The PDK used here is ASAP7 with modified .lib files: the timing, capacitance and power values were changed, while the .lef, .gds and wire RC files are unchanged. All results below are for the modified .lib, and differ from what the original PDK gives.

--- src/rtl/nes_pad_reader.sv ---
// nes_pad_reader
// Serial NES/SNES gamepad reader. On each accepted poll it pulses the pad
// latch, clocks BITS active-low button bits in on nes_data and publishes an
// active-high button word plus a mask of buttons that are newly pressed.
//
// Ports
//   clk           system clock (25 MHz pixel clock)
//   reset         synchronous, active-high reset
//   poll          one-cycle read request, honoured only while idle
//   nes_data      serial pad data, active-low, asynchronous to clk
//   nes_latch     pad latch strobe, active-high
//   nes_clk       pad shift clock, idles low
//   buttons       last completed read, active-high, bit i = i-th serial bit
//   pressed_edge  buttons & ~previous buttons, updated together with buttons
//   valid         one-cycle pulse when buttons/pressed_edge update
//   busy          high from the cycle after poll acceptance through the valid cycle
module nes_pad_reader #(
  parameter int BITS      = 8,
  parameter int LATCH_CYC = 300,
  parameter int HALF_CYC  = 150
) (
  input  logic            clk,
  input  logic            reset,
  input  logic            poll,
  input  logic            nes_data,
  output logic            nes_latch,
  output logic            nes_clk,
  output logic [BITS-1:0] buttons,
  output logic [BITS-1:0] pressed_edge,
  output logic            valid,
  output logic            busy
);

  localparam int MAX_CYC = (LATCH_CYC > HALF_CYC) ? LATCH_CYC : HALF_CYC;
  localparam int CNT_W   = $clog2(MAX_CYC) + 1;
  localparam int BIT_W   = (BITS > 1) ? $clog2(BITS) : 1;

  localparam logic [CNT_W-1:0] LATCH_LAST = CNT_W'(LATCH_CYC - 1);
  localparam logic [CNT_W-1:0] HALF_LAST  = CNT_W'(HALF_CYC - 1);
  localparam logic [BIT_W-1:0] BIT_LAST   = BIT_W'(BITS - 1);

  typedef enum logic [2:0] {
    IDLE  = 3'd0,
    LATCH = 3'd1,
    LOW   = 3'd2,
    HIGH  = 3'd3,
    DONE  = 3'd4
  } state_t;

  state_t            state;
  state_t            state_nxt;
  logic [CNT_W-1:0]  cnt;
  logic [BIT_W-1:0]  bit_idx;
  logic              sync_p0;
  logic              sync_p1;
  logic [BITS-1:0]   shift;
  logic [BITS-1:0]   shift_nxt;
  logic              latch_last;
  logic              half_last;
  logic              sample_now;
  logic              last_sample;
  logic              latch_nxt;
  logic              clk_nxt;
  logic              valid_nxt;
  logic              busy_nxt;

  assign latch_last  = (cnt == LATCH_LAST);
  assign half_last   = (cnt == HALF_LAST);
  assign sample_now  = (state == LOW) && half_last;
  assign last_sample = sample_now && (bit_idx == BIT_LAST);

  // Stage p0/p1: two-flop synchroniser on the asynchronous pad data
  always_ff @(posedge clk) begin
    if (reset) begin
      sync_p0 <= 1'b1;
      sync_p1 <= 1'b1;
    end else begin
      sync_p0 <= nes_data;
      sync_p1 <= sync_p0;
    end
  end

  // FSM state register
  always_ff @(posedge clk) begin
    if (reset) begin
      state <= IDLE;
    end else begin
      state <= state_nxt;
    end
  end

  // FSM next-state logic
  always_comb begin
    state_nxt = state;
    case (state)
      IDLE:    if (poll) state_nxt = LATCH;
      LATCH:   if (latch_last) state_nxt = LOW;
      LOW:     if (half_last) state_nxt = (bit_idx == BIT_LAST) ? DONE : HIGH;
      HIGH:    if (half_last) state_nxt = LOW;
      DONE:    state_nxt = IDLE;
      default: state_nxt = IDLE;
    endcase
  end

  // FSM outputs, decoded from the next state so the pins come straight off flops
  always_comb begin
    latch_nxt = (state_nxt == LATCH);
    clk_nxt   = (state_nxt == HIGH);
    valid_nxt = (state_nxt == DONE);
    busy_nxt  = (state_nxt != IDLE);
  end

  always_ff @(posedge clk) begin
    if (reset) begin
      nes_latch <= 1'b0;
      nes_clk   <= 1'b0;
      valid     <= 1'b0;
      busy      <= 1'b0;
    end else begin
      nes_latch <= latch_nxt;
      nes_clk   <= clk_nxt;
      valid     <= valid_nxt;
      busy      <= busy_nxt;
    end
  end

  // Phase counter restarts from zero on every state change and rests at zero when idle
  always_ff @(posedge clk) begin
    if (reset) begin
      cnt     <= '0;
      bit_idx <= '0;
    end else begin
      if ((state == IDLE) || (state_nxt != state)) begin
        cnt <= '0;
      end else begin
        cnt <= cnt + CNT_W'(1);
      end
      if (state == IDLE) begin
        bit_idx <= '0;
      end else if ((state == HIGH) && half_last) begin
        bit_idx <= bit_idx + BIT_W'(1);
      end
    end
  end

  // Shift register with the bit being sampled this cycle merged in, so the
  // final bit reaches buttons on the same edge that enters DONE
  always_comb begin
    shift_nxt = shift;
    if (sample_now) begin
      shift_nxt[bit_idx] = ~sync_p1;
    end
  end

  // Stage p2: sampled bits collect here, hidden until the read completes
  always_ff @(posedge clk) begin
    if (sample_now) begin
      shift <= shift_nxt;
    end
  end

  // Published word changes only when a full read completes; aborted reads leave no trace
  always_ff @(posedge clk) begin
    if (reset) begin
      buttons      <= '0;
      pressed_edge <= '0;
    end else if (last_sample) begin
      buttons      <= shift_nxt;
      pressed_edge <= shift_nxt & ~buttons;
    end
  end

endmodule
--- config.mk ---
export PLATFORM = asap7
export DESIGN_NAME = nes_pad_reader
export DESIGN_NICKNAME = d
export VERILOG_FILES = /design/src/rtl/nes_pad_reader.sv
export SDC_FILE = /design/constraint.sdc
export NUM_CORES = 1
export LEC_CHECK = 0
export BC_NLDM_LIB_FILES = /design/modified/asap7sc7p5t_AO_RVT_FF_nldm_211120.lib /design/modified/asap7sc7p5t_INVBUF_RVT_FF_nldm_220122.lib /design/modified/asap7sc7p5t_OA_RVT_FF_nldm_211120.lib /design/modified/asap7sc7p5t_SIMPLE_RVT_FF_nldm_211120.lib /design/modified/asap7sc7p5t_SEQ_RVT_FF_nldm_220123.lib
export BUFFER_PORTS_ARGS = -buffer_cell BUFx2_ASAP7_75t_R
export CORE_AREA = 1 1 12 12.2
export CORNER = BC
export CTS_BUF_LIST = BUFx8_ASAP7_75t_R
export CTS_CLUSTER_DIAMETER = 40
export CTS_CLUSTER_SIZE = 8
export DETAILED_ROUTE_END_ITERATION = 10
export DIE_AREA = 0 0 13 13.2
export GPL_ROUTABILITY_DRIVEN = 0
export SETUP_SLACK_MARGIN = 30.0
export SYNTH_ARGS = -nofsm -noshare
export SYNTH_HDL_FRONTEND = slang
export SYNTH_SLANG_ARGS = --single-unit
--- constraint.sdc ---
# times in ps, capacitances in fF
create_clock -name clk -period 666 [get_ports clk]
set_input_delay 99.9 -clock clk [delete_from_list [all_inputs] [get_ports clk]]
set_output_delay 99.9 -clock clk [all_outputs]
set_load 2 [all_outputs]
--- asap7_excerpts/config.mk ---
# Some lines of asap7/config.mk
# The design's config.mk overrides what is set with ?=.
export DONT_USE_CELLS          = *x1p*_ASAP7* *xp*_ASAP7*
export DONT_USE_CELLS          += SDF* ICG*
export IO_PLACER_H             ?= M4
export IO_PLACER_V             ?= M5
export PLACE_DENSITY ?= 0.60
export MIN_ROUTING_LAYER       ?= M2
export MIN_CLK_ROUTING_LAYER   ?= M4
export MAX_ROUTING_LAYER       ?= M7
--- asap7_excerpts/tech.lef ---
# Some lines of asap7/lef/asap7_tech_1x_201209.lef
LAYER M1
  TYPE ROUTING ;
  DIRECTION VERTICAL ;
  PITCH 0.036 ;
  WIDTH 0.018 ;
END M1
LAYER M2
  TYPE ROUTING ;
  DIRECTION HORIZONTAL ;
  WIDTH 0.018 ;
  PITCH 0.045 0.036 ;
END M2
LAYER M3
  TYPE ROUTING ;
  DIRECTION VERTICAL ;
  PITCH 0.036 ;
  WIDTH 0.018 ;
END M3
LAYER M4
  TYPE ROUTING ;
  DIRECTION HORIZONTAL ;
  PITCH 0.048 ;
  WIDTH 0.024 ;
END M4
LAYER M5
  TYPE ROUTING ;
  DIRECTION VERTICAL ;
  PITCH 0.048 ;
  WIDTH 0.024 ;
END M5
LAYER M6
  TYPE ROUTING ;
  DIRECTION HORIZONTAL ;
  PITCH 0.064 ;
  WIDTH 0.032 ;
END M6
LAYER M7
  TYPE ROUTING ;
  DIRECTION VERTICAL ;
  PITCH 0.064 ;
  WIDTH 0.032 ;
  TYPE ROUTING ;
  DIRECTION VERTICAL ;
END M7
# Some lines of asap7/lef/asap7sc7p5t_28_R_1x_220121a.lef
SITE asap7sc7p5t
  CLASS CORE ;
  SIZE 0.054 BY 0.270 ;
END asap7sc7p5t
--- asap7_excerpts/setRC.tcl ---
# Some lines of asap7/setRC.tcl
# kohm/um and fF/um, for estimates until the routed wires are extracted.
set_layer_rc -layer M2 -resistance 4.62311E-02 -capacitance 1.84542E-01
set_layer_rc -layer M3 -resistance 3.63251E-02 -capacitance 1.53955E-01
set_layer_rc -layer M4 -resistance 2.03083E-02 -capacitance 1.89434E-01
set_layer_rc -layer M5 -resistance 1.93005E-02 -capacitance 1.71593E-01
set_layer_rc -layer M6 -resistance 1.18619E-02 -capacitance 1.76146E-01
set_layer_rc -layer M7 -resistance 1.25311E-02 -capacitance 1.47030E-01
set_wire_rc -signal -resistance 3.23151E-02 -capacitance 1.73323E-01
set_wire_rc -clock -resistance 5.13971E-02 -capacitance 1.44549E-01
--- asap7_excerpts/modified/cells.lib ---
/* modified .lib (not the original values) */
/* Excerpt of the modified library that the flow read. Cells: for some kinds of gate, the type with
   the most instances after synthesis of the first run. It also covers part of the worst setup path
   after synthesis of the first run. Delay tables are given for some arcs of that path, cut to the
   rows and columns near its slews and loads. Further tables are examples, with their first few
   index points only. Units and nominal conditions, the same in each file, are given once.
   Everything else is left out. */
/* /design/modified/asap7sc7p5t_AO_RVT_FF_nldm_211120.lib (modified) */
library (asap7sc7p5t_AO_RVT_FF_nldm_211120) {
  delay_model : table_lookup;
  capacitive_load_unit (1,ff);
  leakage_power_unit : "1pW";
  time_unit : "1ps";
  voltage_unit : "1V";
  nom_voltage : 0.77;
  lu_table_template (delay_template_7x7_x1) {
    variable_1 : input_net_transition;
    variable_2 : total_output_net_capacitance;
  }
  cell (AO32x1_ASAP7_75t_R) {
    area : 0.11664;
    leakage_power () {
      value : 149.941;
    }
    pin (Y) {
      direction : output;
      function : "(A1 * A2 * A3) + (B1 * B2)";
      max_capacitance : 46.08;
      timing () {
        related_pin : "A1";
        timing_sense : positive_unate;
        timing_type : combinational;
        cell_rise (delay_template_7x7_x1) {
          index_1 ("5, 10");
          index_2 ("0.72, 1.44, 2.88");
          values ( \
            "21.3934, 24.8076, 30.6236", \
            "23.1209, 26.5275, 32.3536" \
          );
        }
      }
    }
    pin (A1) {
      direction : input;
      capacitance : 0.66156;
    }
    pin (A2) {
      direction : input;
      capacitance : 0.558987;
    }
    pin (A3) {
      direction : input;
      capacitance : 0.615763;
    }
    pin (B1) {
      direction : input;
      capacitance : 0.578232;
    }
    pin (B2) {
      direction : input;
      capacitance : 0.527276;
    }
  }
}
/* /design/modified/asap7sc7p5t_INVBUF_RVT_FF_nldm_220122.lib (modified) */
library (asap7sc7p5t_INVBUF_RVT_FF_nldm_211120) {
  lu_table_template (delay_template_7x7_x1) {
    variable_1 : input_net_transition;
    variable_2 : total_output_net_capacitance;
  }
  cell (BUFx2_ASAP7_75t_R) {
    area : 0.0729;
    leakage_power () {
      value : 219.186;
    }
    pin (Y) {
      direction : output;
      function : "A";
      max_capacitance : 92.16;
      timing () {
        related_pin : "A";
        timing_sense : positive_unate;
        timing_type : combinational;
        cell_rise (delay_template_7x7_x1) {
          index_1 ("5, 10");
          index_2 ("1.44, 2.88, 5.76");
          values ( \
            "16.0413, 18.9322, 24.0586", \
            "17.9688, 20.8524, 25.9819" \
          );
        }
      }
    }
    pin (A) {
      direction : input;
      capacitance : 0.507797;
    }
  }
  cell (INVx1_ASAP7_75t_R) {
    area : 0.04374;
    leakage_power () {
      value : 93.6085;
    }
    pin (Y) {
      direction : output;
      function : "!A";
      max_capacitance : 46.08;
      timing () {
        related_pin : "A";
        timing_sense : negative_unate;
        timing_type : combinational;
        cell_rise (delay_template_7x7_x1) {
          index_1 ("5, 10");
          index_2 ("0.72, 1.44, 2.88");
          values ( \
            "7.1558, 9.8767, 15.2047", \
            "9.19217, 12.1936, 17.4976" \
          );
        }
      }
    }
    pin (A) {
      direction : input;
      capacitance : 0.717902;
    }
  }
}
/* /design/modified/asap7sc7p5t_OA_RVT_FF_nldm_211120.lib (modified) */
library (asap7sc7p5t_OA_RVT_FF_nldm_211120) {
  lu_table_template (delay_template_7x7_x1) {
    variable_1 : input_net_transition;
    variable_2 : total_output_net_capacitance;
  }
  power_lut_template (power_template_7x7_x1) {
    variable_1 : input_transition_time;
    variable_2 : total_output_net_capacitance;
  }
  cell (OA21x2_ASAP7_75t_R) {
    area : 0.10206;
    leakage_power () {
      value : 222.579;
    }
    pin (Y) {
      direction : output;
      function : "(A1 * B) + (A2 * B)";
      max_capacitance : 92.16;
      timing () {
        related_pin : "A1";
        timing_sense : positive_unate;
        timing_type : combinational;
        cell_rise (delay_template_7x7_x1) {
          index_1 ("5, 10, 20");
          index_2 ("1.44, 2.88, 5.76");
          values ( \
            "21.4609, 24.9333, 30.8811", \
            "23.4663, 26.9394, 32.8826", \
            "27.311, 30.7484, 36.6795" \
          );
        }
      }
      internal_power () {
        related_pin : "B";
        when : "(!A1 * A2)";
        rise_power (power_template_7x7_x1) {
          index_1 ("5, 10");
          index_2 ("1.44, 2.88");
          values ( \
            "0.185724, 0.194319", \
            "0.180677, 0.188702" \
          );
        }
      }
    }
    pin (A1) {
      direction : input;
      capacitance : 0.537971;
    }
    pin (A2) {
      direction : input;
      capacitance : 0.564186;
    }
    pin (B) {
      direction : input;
      capacitance : 0.553599;
    }
  }
}
/* /design/modified/asap7sc7p5t_SIMPLE_RVT_FF_nldm_211120.lib (modified) */
library (asap7sc7p5t_SIMPLE_RVT_FF_nldm_250407) {
  lu_table_template (delay_template_7x7) {
    variable_1 : input_net_transition;
    variable_2 : total_output_net_capacitance;
  }
  power_lut_template (power_template_7x7) {
    variable_1 : input_transition_time;
    variable_2 : total_output_net_capacitance;
  }
  cell (AND2x4_ASAP7_75t_R) {
    area : 0.1458;
    pin (Y) {
      direction : output;
      function : "(A * B)";
      max_capacitance : 184.32;
      timing () {
        related_pin : "B";
        timing_sense : positive_unate;
        timing_type : combinational;
        cell_rise (delay_template_7x7) {
          index_1 ("10, 20, 40");
          index_2 ("2.88, 5.76");
          values ( \
            "18.2974, 21.2381", \
            "21.3397, 24.2977", \
            "25.294, 28.2933" \
          );
        }
      }
    }
    pin (A) {
      direction : input;
      capacitance : 1.22984;
    }
    pin (B) {
      direction : input;
      capacitance : 1.18516;
    }
  }
  cell (AND3x1_ASAP7_75t_R) {
    area : 0.08748;
    cell_leakage_power : 87.6959;
    leakage_power () {
      value : 87.6959;
    }
    pin (Y) {
      direction : output;
      function : "(A * B * C)";
      max_capacitance : 46.08;
    }
    pin (A) {
      direction : input;
      capacitance : 0.712121;
    }
    pin (B) {
      direction : input;
      capacitance : 0.667567;
    }
    pin (C) {
      direction : input;
      capacitance : 0.703505;
    }
  }
  cell (NAND2x1_ASAP7_75t_R) {
    area : 0.08748;
    cell_leakage_power : 164.301;
    leakage_power () {
      value : 164.301;
    }
    pin (Y) {
      direction : output;
      function : "(!A) + (!B)";
      max_capacitance : 46.08;
      timing () {
        related_pin : "A";
        timing_sense : negative_unate;
        timing_type : combinational;
        cell_rise (delay_template_7x7) {
          index_1 ("5, 10, 20");
          index_2 ("0.72, 1.44");
          values ( \
            "9.69368, 12.1965", \
            "11.7425, 14.2603", \
            "15.3679, 18.3636" \
          );
        }
      }
    }
    pin (A) {
      direction : input;
      capacitance : 1.17609;
    }
    pin (B) {
      direction : input;
      capacitance : 1.1778;
    }
  }
  cell (NOR2x1_ASAP7_75t_R) {
    area : 0.08748;
    cell_leakage_power : 112.847;
    leakage_power () {
      value : 112.847;
    }
    pin (Y) {
      direction : output;
      function : "(!A * !B)";
      max_capacitance : 46.08;
      timing () {
        related_pin : "A";
        timing_sense : negative_unate;
        timing_type : combinational;
        cell_rise (delay_template_7x7) {
          index_1 ("5, 10, 20");
          index_2 ("0.72, 1.44, 2.88");
          values ( \
            "6.79579, 8.68784, 12.3885", \
            "8.01646, 9.9689, 13.688", \
            "9.58907, 11.9169, 16.0495" \
          );
        }
      }
      internal_power () {
        related_pin : "B";
        rise_power (power_template_7x7) {
          index_1 ("5, 10");
          index_2 ("0.72, 1.44");
          values ( \
            "0.903304, 0.92418", \
            "0.880095, 0.897407" \
          );
        }
      }
    }
    pin (A) {
      direction : input;
      capacitance : 1.00228;
    }
    pin (B) {
      direction : input;
      capacitance : 1.01585;
    }
  }
  cell (OR2x2_ASAP7_75t_R) {
    area : 0.08748;
    cell_leakage_power : 162.334;
    leakage_power () {
      value : 162.334;
    }
    pin (Y) {
      direction : output;
      function : "(A) + (B)";
      max_capacitance : 92.16;
      timing () {
        related_pin : "B";
        timing_sense : positive_unate;
        timing_type : combinational;
        cell_fall (delay_template_7x7) {
          index_1 ("20, 40, 80");
          index_2 ("1.44, 2.88");
          values ( \
            "34.4365, 38.4834", \
            "42.0906, 46.2851", \
            "52.657, 57.0623" \
          );
        }
      }
    }
    pin (A) {
      direction : input;
      capacitance : 0.57986;
    }
    pin (B) {
      direction : input;
      capacitance : 0.577762;
    }
  }
  cell (OR3x1_ASAP7_75t_R) {
    area : 0.08748;
    pin (Y) {
      direction : output;
      function : "(A) + (B) + (C)";
      max_capacitance : 46.08;
      timing () {
        related_pin : "C";
        timing_sense : positive_unate;
        timing_type : combinational;
        cell_fall (delay_template_7x7) {
          index_1 ("20, 40");
          index_2 ("0.72, 1.44");
          values ( \
            "37.0764, 41.3166", \
            "41.3113, 45.6913" \
          );
        }
      }
    }
    pin (A) {
      direction : input;
      capacitance : 0.660232;
    }
    pin (B) {
      direction : input;
      capacitance : 0.619319;
    }
    pin (C) {
      direction : input;
      capacitance : 0.652731;
    }
  }
  cell (OR4x2_ASAP7_75t_R) {
    area : 0.11664;
    pin (Y) {
      direction : output;
      function : "(A) + (B) + (C) + (D)";
      max_capacitance : 92.16;
      timing () {
        related_pin : "D";
        timing_sense : positive_unate;
        timing_type : combinational;
        cell_fall (delay_template_7x7) {
          index_1 ("5, 10, 20, 40");
          index_2 ("2.88, 5.76");
          values ( \
            "57.9058, 66.6118", \
            "59.2441, 67.9428", \
            "61.6758, 70.3807", \
            "66.0468, 74.7601" \
          );
        }
      }
    }
    pin (A) {
      direction : input;
      capacitance : 0.663523;
    }
    pin (B) {
      direction : input;
      capacitance : 0.62011;
    }
    pin (C) {
      direction : input;
      capacitance : 0.6178;
    }
    pin (D) {
      direction : input;
      capacitance : 0.636012;
    }
  }
  cell (XNOR2x2_ASAP7_75t_R) {
    area : 0.16038;
    cell_leakage_power : 242.353;
    leakage_power () {
      value : 242.353;
    }
    pin (Y) {
      direction : output;
      function : "(A * B) + (!A * !B)";
      max_capacitance : 92.16;
    }
    pin (A) {
      direction : input;
      capacitance : 1.17964;
    }
    pin (B) {
      direction : input;
      capacitance : 1.10563;
    }
  }
  cell (XOR2x2_ASAP7_75t_R) {
    area : 0.16038;
    pin (Y) {
      direction : output;
      function : "(A * !B) + (!A * B)";
      max_capacitance : 92.16;
      timing () {
        related_pin : "B";
        timing_sense : non_unate;
        timing_type : combinational;
        cell_rise (delay_template_7x7) {
          index_1 ("10, 20, 40");
          index_2 ("1.44, 2.88");
          values ( \
            "32.5019, 35.8628", \
            "36.2909, 39.6489", \
            "41.9598, 45.3028" \
          );
        }
      }
    }
    pin (A) {
      direction : input;
      capacitance : 1.08545;
    }
    pin (B) {
      direction : input;
      capacitance : 1.1791;
    }
  }
}
/* /design/modified/asap7sc7p5t_SEQ_RVT_FF_nldm_220123.lib (modified) */
library (asap7sc7p5t_SEQ_RVT_FF_nldm_220123) {
  lu_table_template (delay_template_7x7) {
    variable_1 : input_net_transition;
    variable_2 : total_output_net_capacitance;
  }
  power_lut_template (passive_power_template_7x1) {
    variable_1 : input_transition_time;
  }
  cell (DFFHQNx1_ASAP7_75t_R) {
    area : 0.2916;
    leakage_power () {
      value : 201.935;
    }
    pin (QN) {
      direction : output;
      function : "IQN";
      max_capacitance : 46.08;
      timing () {
        related_pin : "CLK";
        timing_sense : non_unate;
        timing_type : rising_edge;
        cell_fall (delay_template_7x7) {
          index_1 ("5, 10");
          index_2 ("1.44, 2.88, 5.76");
          values ( \
            "51.5362, 59.8543, 72.6127", \
            "53.7366, 62.0568, 74.8138" \
          );
        }
      }
    }
    pin (CLK) {
      direction : input;
      capacitance : 0.485469;
      internal_power () {
        when : "(!D * !QN)";
        fall_power (passive_power_template_7x1) {
          index_1 ("5, 10, 20");
          values ( \
            "0.627747, 0.62268, 0.61817" \
          );
        }
      }
    }
    pin (D) {
      direction : input;
      capacitance : 0.577855;
    }
    ff (IQN,IQNN) {
      clocked_on : "CLK";
      next_state : "!D";
    }
  }
}
(results with the modified .lib)
# Use of the excerpt's cells after synthesis of the first run
# synth_cells_by_type
cell,count,total_area_um2
DFFHQNx1,44,12.830
INVx1,32,1.400
NOR2x1,18,1.575
OA21x2,17,1.735
BUFx2,12,0.875
AND3x1,10,0.875
OR2x2,8,0.700
OR3x1,8,0.700
XNOR2x2,7,1.123
AO32x1,7,0.816
NAND2x1,7,0.612
OR4x2,2,0.233
XOR2x2,1,0.160
AND2x4,1,0.146
other types (16),50,5.424
total,224,29.204

# Cell delays on the worst setup path before layout of the first run
# No wires, ideal clock.
# synth_launch
path_type,register to register
launch_clk_at_ps,0.0
# synth_arcs
cell,pins,edge_in_out,input_transition_ps,load_cap_fF,cell_delay_ps,out_arrival_ps
DFFHQNx1,CLK->QN,rise->fall,0.0,4.09,63.0,63.0
OR3x2,C->Y,fall->fall,43.8,2.72,54.9,117.9
OR2x2,B->Y,fall->fall,23.3,1.64,36.2,154.2
OR4x2,D->Y,fall->fall,15.6,3.95,63.8,218.0
OR3x1,C->Y,fall->fall,31.6,1.17,42.3,260.3
XOR2x2,B->Y,fall->rise,18.6,1.18,35.1,295.4
AND2x4,B->Y,rise->rise,11.2,0.58,16.3,311.7
# synth_path_end
arrival_time_ps,311.7
t_required_ps,644.4
path_slack_ps,332.7

(results with the modified .lib)
==> flow_summary.toml, run 1 <==
[run_status]
status = "finished, final reports clean"

[cts]
clock_latency_ps = 46
postCtsHoldBufs = 0
cts_root_buf = "BUFx8"
clk_transition_reported_paths_ps = 17
cts_htree_levels = 2
cts_tree = "done"
cts_resized = 0
cts_sinks = 44
numCtsBuffers = 5
cts_setup_buffers = 0
cts_buffer_depth = 2

[pwr]
clock_power_share_pct = 46.5
ir_drop_uv = 1721
switching_share_pct = 21.30
power.total_mw = 0.1780
p_comb_share_pct = 4.3
p_int_mw = 0.1401
seqPwrFrac_pct = 49.2
p_switching_mw = 0.03793
power.density_nw_per_um2 = 5384
leakage_nw = 35.23

[final_layout]
drive_gt1_share_pct = 32.92
finish.instance_area_um2 = 33.07
multiInputGateArea_um2 = 13.66
fillers = 553
num_antenna_cells = 0
ff_latch_area_um2 = 12.83
most-common-layout-cells = "DFFHQNx1, INVx1, BUFx2"
final_common_cell = "DFFHQNx1"
fin_cells = 322
syn_to_final_growth_pct = 13.23
fin_nets = 243

[placement]
io_buffers = 23
dp.cells = 314
dp_hpwl_um = 358
placed_area_um2 = 32.02

[route]
firstDrtPassIters = 3
first_iter_violations = 56
drt_wl_total_um = 470
drc_errors = 0
antenna_left = 0
routed-via-count = 1828
vias_per_cell = 5.677
wire_per_inst_um = 1.460

[floorplanning]
die_area_um2 = 171.6
initial_core_util_pct = 24.07
die_w_um = 13
fp.dieH_um = 13.20
core_area_um2 = 121.3
rows = 41
ios = 24

[yosys]
synth_area_leader_cell = "DFFHQNx1"
synth_seq_area_share_pct = 43.93
async_flop_share_pct = 0
yosysWarningCount = 1
synthTopCellsByArea = "DFFHQNx1, OA21x2, NOR2x1"
avgSynthCellArea_um2 = 0.1304
netlist_instances = 224
yosysUniqueCellTypes = 30
synth.cell_area_um2 = 29.20
syn-num-nets = 228
synth_flop_cell = "DFFHQNx1"
synth.top_cell.area_share_pct = 43.93
ys_ff_latch = 44

[sta]
fin_setup_tns_ps = 0
hold_ws_ps = 44.71
drv_slew = 0
worst_slew_pin_slew_ps = 84.24
fin_crit_sh_pct = 53.17
fmaxAchievable_mhz = 2824
setup_viol = 0
rsz0062_at_grt = "false"
timing_hold_violations_final = 0
period_needed_ps = 354.1
slew_headroom_pct = 73.68
skew_ps = 2.783

[critical_path]
regToRegEndpoint = "cnt[9]$_SDFF_PP0_"
r2r_slack_ps = 312
reg2regPathDepth = 6
worstPathArrival_ps = 391
crit_fanout = 7
crit_required_ps = 702
end_kind = "register"
r2r-start = "cnt[0]$_SDFF_PP0_"
worstSetupStartpointType = "register"
crit_type = "reg2reg"

[min_path]
hold_end = "sync_p1$_SDFF_PP1_"
holdPathStages = 1
hp-class = "reg2reg"
min_from = "sync_p0$_SDFF_PP1_"

[global_route]
grt_pass1_vias = 1724
grt_overflow_total = 0
grt_start_max_net_pins = 14
grt_pass1_wl_um = 788
grtUsageTotal_pct = 3.475

[flow_run]
maxCapViolations = 0
layout make-up:
type / count / share of cell area, %
multi-input combinational: 132 / 41.31
timing repair buffer: 23 / 5.071
inverter: 33 / 4.409
clock inverter: 3 / 0.5291
sequential: 44 / 38.80
tap: 82 / 7.231
clock buffer: 5 / 2.646
metrics by stage:
step	setup WS [ps]	utilization, %
after floorplan	332.7	-
after global placement	309.1	26.38
after detailed placement	305.6	26.38
after CTS	310.6	27.25
after global routing	305.3	27.25
final	311.9	27.25
logic make-up (layout without fill, tap and decap cells):
family                 Yosys count  in the layout  share of synthesized area [%]
AO/OA/AOI/OAI                   43             43                          16.03
XOR/XNOR                         8              8                          4.393
buffers and inverters           48             64                          9.286
flip-flops                      44             44                          43.93
AND/OR/NAND/NOR                 81             81                          26.36
power groups by stage:
stage	combinational, mW	clock [mW]	sequential (mW)
detailed placement	0.00775	0	0.0907
floorplan	0.00853	0	0.0896
CTS	0.00777	0.0838	0.0876
finish	0.00770	0.0828	0.0876
global route	0.00808	0.0865	0.0876
global placement	0.00771	0	0.0906
per-layer routing:
metal	global-route usage, %	vias to the layer above	routed length (µm)
M1	-	775	-
M2	8.387	975	213
M3	6.344	60	215
M4	1.557	18	31
M5	0.8251	0	10
M6	0	0	0
M7	0	-	0
synth_stat cells (3+ instances only):
| master | number |
|---|---|
| AND2x2 | 8 |
| AND3x1 | 10 |
| AND4x1 | 5 |
| AND5x1 | 5 |
| AO21x1 | 7 |
| AO32x1 | 7 |
| AOI21x1 | 7 |
| BUFx2 | 12 |
| DFFHQNx1 | 44 |
| INVx1 | 32 |
| NAND2x1 | 7 |
| NOR2x1 | 18 |
| OA21x2 | 17 |
| OAI21x1 | 3 |
| OR2x2 | 8 |
| OR3x1 | 8 |
| OR4x1 | 3 |
| XNOR2x2 | 7 |
worst max-delay path: stages (launching register included):
cell,delay [ps]
DFFHQNx1,80
OR3x2,66
OR2x2,37
OR4x2,65
OR3x1,43
XOR2x2,36
AND2x4,16
worst max-delay path by stage:
stage	from	to	slack, ps	cells past startpoint
floorplan	cnt[2]$_SDFF_PP0_	cnt[9]$_SDFF_PP0_	333	6
global placement	cnt[0]$_SDFF_PP0_	cnt[9]$_SDFF_PP0_	309	6
detailed placement	cnt[0]$_SDFF_PP0_	cnt[9]$_SDFF_PP0_	306	6
CTS	cnt[0]$_SDFF_PP0_	cnt[9]$_SDFF_PP0_	311	6
global route	cnt[0]$_SDFF_PP0_	cnt[9]$_SDFF_PP0_	305	6
finish	cnt[0]$_SDFF_PP0_	cnt[9]$_SDFF_PP0_	312	6
sequential cells by signal (all words and copies together) (netlist names), 3 cells and up:
name and cells:
cnt 10, buttons 8, pressed_edge 8, shift 7, bit_idx 3, state 3
No activity file was read; power rests on OpenSTA's default activity.
==> run 2: changes to the inputs <==
--- a/config.mk
+++ b/config.mk
@@ -5,15 +5,16 @@
 export SDC_FILE = /design/constraint.sdc
 export NUM_CORES = 1
 export LEC_CHECK = 0
+export ABC_AREA = 1
 export BC_NLDM_LIB_FILES = /design/modified/asap7sc7p5t_AO_RVT_FF_nldm_211120.lib /design/modified/asap7sc7p5t_INVBUF_RVT_FF_nldm_220122.lib /design/modified/asap7sc7p5t_OA_RVT_FF_nldm_211120.lib /design/modified/asap7sc7p5t_SIMPLE_RVT_FF_nldm_211120.lib /design/modified/asap7sc7p5t_SEQ_RVT_FF_nldm_220123.lib
 export BUFFER_PORTS_ARGS = -buffer_cell BUFx2_ASAP7_75t_R
-export CORE_AREA = 1 1 12 12.2
+export CORE_AREA = 1 1 13.4 13.6
 export CORNER = BC
 export CTS_BUF_LIST = BUFx8_ASAP7_75t_R
 export CTS_CLUSTER_DIAMETER = 40
 export CTS_CLUSTER_SIZE = 8
 export DETAILED_ROUTE_END_ITERATION = 10
-export DIE_AREA = 0 0 13 13.2
+export DIE_AREA = 0 0 14.4 14.6
 export GPL_ROUTABILITY_DRIVEN = 0
 export SETUP_SLACK_MARGIN = 30.0
 export SYNTH_ARGS = -nofsm -noshare
==> constraint.sdc (replaced) <==
# times in ps, capacitances in fF
create_clock -name clk -period 320 [get_ports clk]
set_input_delay 48 -clock clk [delete_from_list [all_inputs] [get_ports clk]]
set_output_delay 48 -clock clk [all_outputs]
set_load 2 [all_outputs]
(results with the modified .lib)
==> run 2 against run 1 <==
Setup slack got worse by 270 ps. First-iteration DRC count decreased by 57%. Clock power grew to 2.6 times the previous value. Synthesized cell count grew 25%. Sequential share of layout area fell by 8.8 points. Largest cell class unchanged.
==> flow_summary.toml, run 2 <==
[run_status]
status = "finished, final reports clean"

[yosys]
yosysUniqueCellTypes = 26
synth.cell_area_um2 = 37.22
synth_flop_cell = "DFFHQNx1"
ys_top_cells_by_count = "NOR2x1, DFFHQNx1, INVx1"
ys_ff_latch = 44
synthTopCellsByArea = "DFFHQNx1, NOR3x1, NOR2x1"
synth_seq_area_share_pct = 34.47
async_flop_share_pct = 0
netlist_instances = 279
avgSynthCellArea_um2 = 0.1334
syn-num-nets = 283
synth.most_common_cell = "NOR2x1"
synth.top_cell.area_share_pct = 34.47
yosysWarningCount = 1
synth_area_leader_cell = "DFFHQNx1"

[critical_path]
crit_fanout = 10
reg2regPathDepth = 8
cp_num_buf_inv = 1
end_kind = "register"
critPathTopFamily = "simple AND/OR/NAND/NOR gates"
r2r-start = "cnt[6]$_SDFF_PP0_"
regToRegEndpoint = "cnt[1]$_SDFF_PP0_"
crit_required_ps = 350
cp_cell_sequence = "NAND2x2, NOR3x2, NAND2x2, NOR2x2, NOR3x2, OAI21x1, BUFx3, NOR3x1"
cp_slowest_cell = "DFFHQNx1"
r2r_slack_ps = 43
max_stage_delay_ps = 86
crit_type = "reg2reg"
worstPathArrival_ps = 307
worstSetupStartpointType = "register"

[sta]
setup_viol = 0
rsz0062_at_grt = "false"
period_needed_ps = 276.9
fin_ws_ps = 43.10
timing_hold_violations_final = 0
slew_headroom_pct = 66.49
fin_crit_sh_pct = 86.53
skew_ps = 2.029
fmaxAchievable_mhz = 3611
drv_slew = 0
fin_setup_tns_ps = 0
worst_slew_pin_slew_ps = 107.2

[route]
wire_per_inst_um = 1.328
routed-via-count = 2019
firstDrtPassIters = 2
drt_wl_total_um = 534
wl_m4_um = 27
wirelength_m2_um = 228
vias_per_cell = 5.022
drc_errors = 0
antenna_left = 0
first_iter_violations = 24
wl_m3_um = 256

[cts]
cts_sinks = 44
cts_buffer_depth = 2
clk_transition_reported_paths_ps = 16
cts_htree_levels = 2
numCtsBuffers = 5
postCtsHoldBufs = 0
clock_latency_ps = 46
cts_root_buf = "BUFx8"
cts_tree = "done"

[floorplanning]
die_w_um = 14.40
initial_core_util_pct = 24.24
die_area_um2 = 210.2
fp.dieH_um = 14.60
ios = 24
core_area_um2 = 153.6
rows = 46

[final_layout]
drive_gt1_share_pct = 28.71
num_antenna_cells = 0
fin_nets = 313
final_common_cell = "NOR2x1"
most-common-layout-cells = "NOR2x1, INVx1, DFFHQNx1"
postLayoutCoreUtil_pct = 27.84
regMostFlops = "cnt"
top_regs = "cnt (10), buttons (8), pressed_edge (8)"
largest_reg_flops = 10
syn_to_final_growth_pct = 14.88

[min_path]
hold_end = "sync_p0$_SDFF_PP1_"
holdPathStages = 3
hp-class = "in2reg"
min_from = "nes_data"

[flow_run]
maxCapViolations = 0

[placement]
place_ws_ps = 32.97
dp_hpwl_um = 424.2
io_buffers = 23

[global_route]
grt_pass1_vias = 2114
grt_start_max_net_pins = 16
grt_overflow_total = 0
grt_pass1_wl_um = 915
grtUsageTotal_pct = 3.361

[pwr]
leakage_nw = 47.65
ir_drop_uv = 3241
power.density_nw_per_um2 = 9723
run 2: changes by cell type in the layout (fill, tap and decap cells not counted), sizes merged, moves of 7 or more:
cell,previous run,this run
NAND2,7,17
OA21,17,10
INV,36,51
OR3,10,0
BUF,28,41
AO32,7,0
OR2,8,1
NOR3,1,40
NOR2,18,68
run 2: final cells by class:
type,instances,area (µm²)
clock inverters,1,0.07290
inverters,50,2.333
multi-input cells,174,20.97
repair buffers,34,2.639
well taps,92,2.683
clock buffers,7,1.225
flip-flops and latches,44,12.85
fillers,699,110.8
run 2: cell families (layout without fill, tap and decap cells):
| group | after synthesis | count (layout) | synth area share (%) |
|---|---|---|---|
| buf+inv | 61 | 92 | 9.205 |
| compound gates | 24 | 24 | 7.364 |
| xor+xnor | 8 | 8 | 3.447 |
| flops | 44 | 44 | 34.47 |
| simple gates | 142 | 142 | 45.52 |
run 2: through the flow:
stage	hold slack (ps)	cell area [µm²]	power, mW	cells
6_report	11.48	42.76	0.4158	402
5_1_grt	9.883	42.76	0.4251	402
4_1_cts	10.14	42.66	0.4191	401
3_5_place_dp	44.91	41.36	0.2108	393
3_3_place_gp	44.76	41.36	0.2108	393
2_1_floorplan	44.03	37.22	0.2079	279
run 2: power breakdown:
group | internal [mW] | switching (mW)
combinational | 0.00905 | 0.0128
sequential | 0.180 | 0.00266
clock | 0.142 | 0.0697
total | 0.331 | 0.0852
run 2: per-layer routing:
layer,GRT usage [%],vias up,part of all wire [%]
M7,0,-,0
M3,6.517,44,48
M5,1.542,0,4.1
M2,7.034,1044,43
M4,1.327,23,5.1
M1,-,908,-
M6,0,0,0
run 2: worst max-delay path by stage:
stage / start / end / cells after the start
6_report: cnt[6]$_SDFF_PP0_ / cnt[1]$_SDFF_PP0_ / 8
5_1_grt: cnt[0]$_SDFF_PP0_ / cnt[5]$_SDFF_PP0_ / 10
4_1_cts: cnt[0]$_SDFF_PP0_ / cnt[1]$_SDFF_PP0_ / 10
3_5_place_dp: bit_idx[0]$_SDFFE_PP0P_ / pressed_edge[7]$_SDFFE_PP0P_ / 8
3_3_place_gp: bit_idx[0]$_SDFFE_PP0P_ / pressed_edge[7]$_SDFFE_PP0P_ / 8
2_1_floorplan: cnt[4]$_SDFF_PP0_ / pressed_edge[7]$_SDFFE_PP0P_ / 8
run 2: what timing repair did:
item                                   4_1_cts  5_1_grt
resized for setup                            0        1
endpoints found under the hold margin        0        0
setup endpoints to repair                    0       10
setup buffers                                0        1
run 2: worst reg2reg max path: cells and delay by family, from the launching register on:
kind	cells	stage delay, ps
compound gates	1	11
buf+inv	1	34
flops	1	86
simple gates	6	130
==> run 3: changes to the inputs <==
--- a/config.mk
+++ b/config.mk
@@ -5,16 +5,15 @@
 export SDC_FILE = /design/constraint.sdc
 export NUM_CORES = 1
 export LEC_CHECK = 0
-export ABC_AREA = 1
 export BC_NLDM_LIB_FILES = /design/modified/asap7sc7p5t_AO_RVT_FF_nldm_211120.lib /design/modified/asap7sc7p5t_INVBUF_RVT_FF_nldm_220122.lib /design/modified/asap7sc7p5t_OA_RVT_FF_nldm_211120.lib /design/modified/asap7sc7p5t_SIMPLE_RVT_FF_nldm_211120.lib /design/modified/asap7sc7p5t_SEQ_RVT_FF_nldm_220123.lib
 export BUFFER_PORTS_ARGS = -buffer_cell BUFx2_ASAP7_75t_R
-export CORE_AREA = 1 1 13.4 13.6
+export CORE_AREA = 1 1 12 12.2
 export CORNER = BC
 export CTS_BUF_LIST = BUFx8_ASAP7_75t_R
 export CTS_CLUSTER_DIAMETER = 40
 export CTS_CLUSTER_SIZE = 8
 export DETAILED_ROUTE_END_ITERATION = 10
-export DIE_AREA = 0 0 14.4 14.6
+export DIE_AREA = 0 0 13 13.2
 export GPL_ROUTABILITY_DRIVEN = 0
 export SETUP_SLACK_MARGIN = 30.0
 export SYNTH_ARGS = -nofsm -noshare
(results with the modified .lib)
==> run 3 against run 2 <==
Sequential share of layout area rose by 5.6 points. Design area shrank 16%. Worst hold slack improved by 11 ps. Global-route usage rose by 0.44 points. Clock skew grew 0.057 ps. Wire length shrank 6.4%. Die area fell by 18%. Via count shrank 6.3%. Utilization up 1.8 points. Sequential power barely moved. Total power decreased by 9.3%. Critical endpoint is now cnt[9]$_SDFF_PP0_.
==> flow_summary.toml, run 3 (synthesis results as in run 1) <==
[flow_run]
maxCapViolations = 0

[sta]
drv_slew = 0
fin_setup_tns_ps = 0
fin_crit_sh_pct = 94.74
hold_ws_ps = 22.69
fmaxAchievable_mhz = 3299
timing_hold_violations_final = 0
rsz0062_at_grt = "true"
worst_slew_pin_slew_ps = 81.39
setup_viol = 0
slew_headroom_pct = 74.57
period_needed_ps = 303.2
skew_ps = 2.086

[critical_path]
crit_type = "reg2reg"
r2r-start = "cnt[1]$_SDFF_PP0_"
critPathTopFamily = "simple AND/OR/NAND/NOR gates"
worstPathArrival_ps = 340
cp_cell_sequence = "OR3x2, OR2x2, OR4x2, OR3x1, XOR2x2, AND2x4"
crit_start = "cnt[1]$_SDFF_PP0_"
worstSetupEndpoint = "cnt[9]$_SDFF_PP0_"
reg2regPathDepth = 6
cp_slowest_cell = "DFFHQNx1"
end_kind = "register"
cp_num_buf_inv = 0
path_depth = 6
crit_fanout = 4
worstSetupStartpointType = "register"
crit_required_ps = 357
r2r_slack_ps = 17
max_stage_delay_ps = 67
regToRegEndpoint = "cnt[9]$_SDFF_PP0_"

[floorplanning]
core_area_um2 = 121.3
rows = 41
die_w_um = 13
die_area_um2 = 171.6
initial_core_util_pct = 24.07
ios = 24
fp.dieH_um = 13.20

[pwr]
power.density_nw_per_um2 = 10490
ir_drop_uv = 3657
leakage_nw = 46.91
power.total_mw = 0.3772

[cts]
cts_htree_levels = 2
cts_root_buf = "BUFx8"
clock_latency_ps = 46
clk_transition_reported_paths_ps = 16
numCtsBuffers = 5
postCtsHoldBufs = 0
cts_sinks = 44
cts_buffer_depth = 2
cts_tree = "done"

[final_layout]
largest_reg_flops = 10
finish.instance_area_um2 = 35.95
final_common_cell = "DFFHQNx1"
drive_gt1_share_pct = 42.22
num_antenna_cells = 0
syn_to_final_growth_pct = 23.11
postLayoutCoreUtil_pct = 29.63
most-common-layout-cells = "DFFHQNx1, INVx1, BUFx3"
fin_nets = 273
regMostFlops = "cnt"
top_regs = "cnt (10), buttons (8), pressed_edge (8)"

[global_route]
grtUsageTotal_pct = 3.805
grt_overflow_total = 0
grt_pass1_vias = 1927
grt_start_max_net_pins = 15
grt_pass1_wl_um = 865

[route]
first_iter_violations = 34
firstDrtPassIters = 3
drt_wl_total_um = 500
wire_per_inst_um = 1.420
antenna_left = 0
drc_errors = 0
routed-via-count = 1891
vias_per_cell = 5.372

[run_status]
status = "finished, final reports clean"

[placement]
placed_area_um2 = 33.99
io_buffers = 23
dp_hpwl_um = 390.6

[min_path]
hp-class = "in2reg"
[run 3: cell count changes in the layout (fill, tap and decap cells not counted), moves of 7 or more]
cell,change
NOR3x1,-35
OR3x1,+8
OA21x2,+7
NOR2x1,-44
INVx1,-13
BUFx3,+18
AO32x1,+7
OR2x2,+7
[run 3: final cells by class]
| type | instances | area [µm²] |
|---|---|---|
| Inverter | 33 | 1.473 |
| Fill cell | 558 | 85.40 |
| Clock buffer | 5 | 0.8748 |
| Multi-Input combinational cell | 132 | 13.81 |
| Clock inverter | 3 | 0.2187 |
| Tap cell | 82 | 2.391 |
| Timing Repair Buffer | 53 | 4.359 |
| Sequential cell | 44 | 12.83 |
[run 3: worst min path at each step]
stage / from / end / slack [ps] / depth (start not counted)
after floorplan: sync_p0$_SDFF_PP1_ / sync_p1$_SDFF_PP1_ / 44 / 1
after global placement: sync_p0$_SDFF_PP1_ / sync_p1$_SDFF_PP1_ / 45 / 1
after detailed placement: sync_p0$_SDFF_PP1_ / sync_p1$_SDFF_PP1_ / 45 / 1
after CTS: nes_data / sync_p0$_SDFF_PP1_ / 22 / 2
after global routing: nes_data / sync_p0$_SDFF_PP1_ / 22 / 2
final: nes_data / sync_p0$_SDFF_PP1_ / 23 / 2
[run 3: power breakdown]
part	switching (mW)	internal, mW
Clock	0.0704	0.106
Sequential	0.00184	0.179
Combinational	0.00943	0.00992
[run 3: worst reg2reg max path: stages, from the launching register on]
cell and delay [ps]:
DFFHQNx1 67, OR3x2 52, OR2x2 33, OR4x2 50, OR3x1 40, XOR2x2 35, AND2x4 16
[run 3: metrics by stage]
step | setup slack [ps] | cells
after floorplan | -13.02 | 224
after global placement | 7.491 | 335
after detailed placement | 4.964 | 335
final | 16.84 | 352
after global routing | 11.15 | 352
after CTS | 14.15 | 348
[run 3: per-layer routing]
layer | routed length (µm) | track usage, % | vias up
M7 | 0 | 0 | -
M6 | 0 | 0 | 0
M5 | 8 | 0.9901 | 0
M4 | 28 | 1.533 | 15
M3 | 229 | 7.145 | 60
M2 | 234 | 9.013 | 981
M1 | - | - | 835
[run 3: what timing repair did]
item                                    in CTS  in global routing
endpoints found under the setup margin      18                 23
pin swaps                                    6                  9
resized for setup                            2                  2
setup buffers                                5                  4
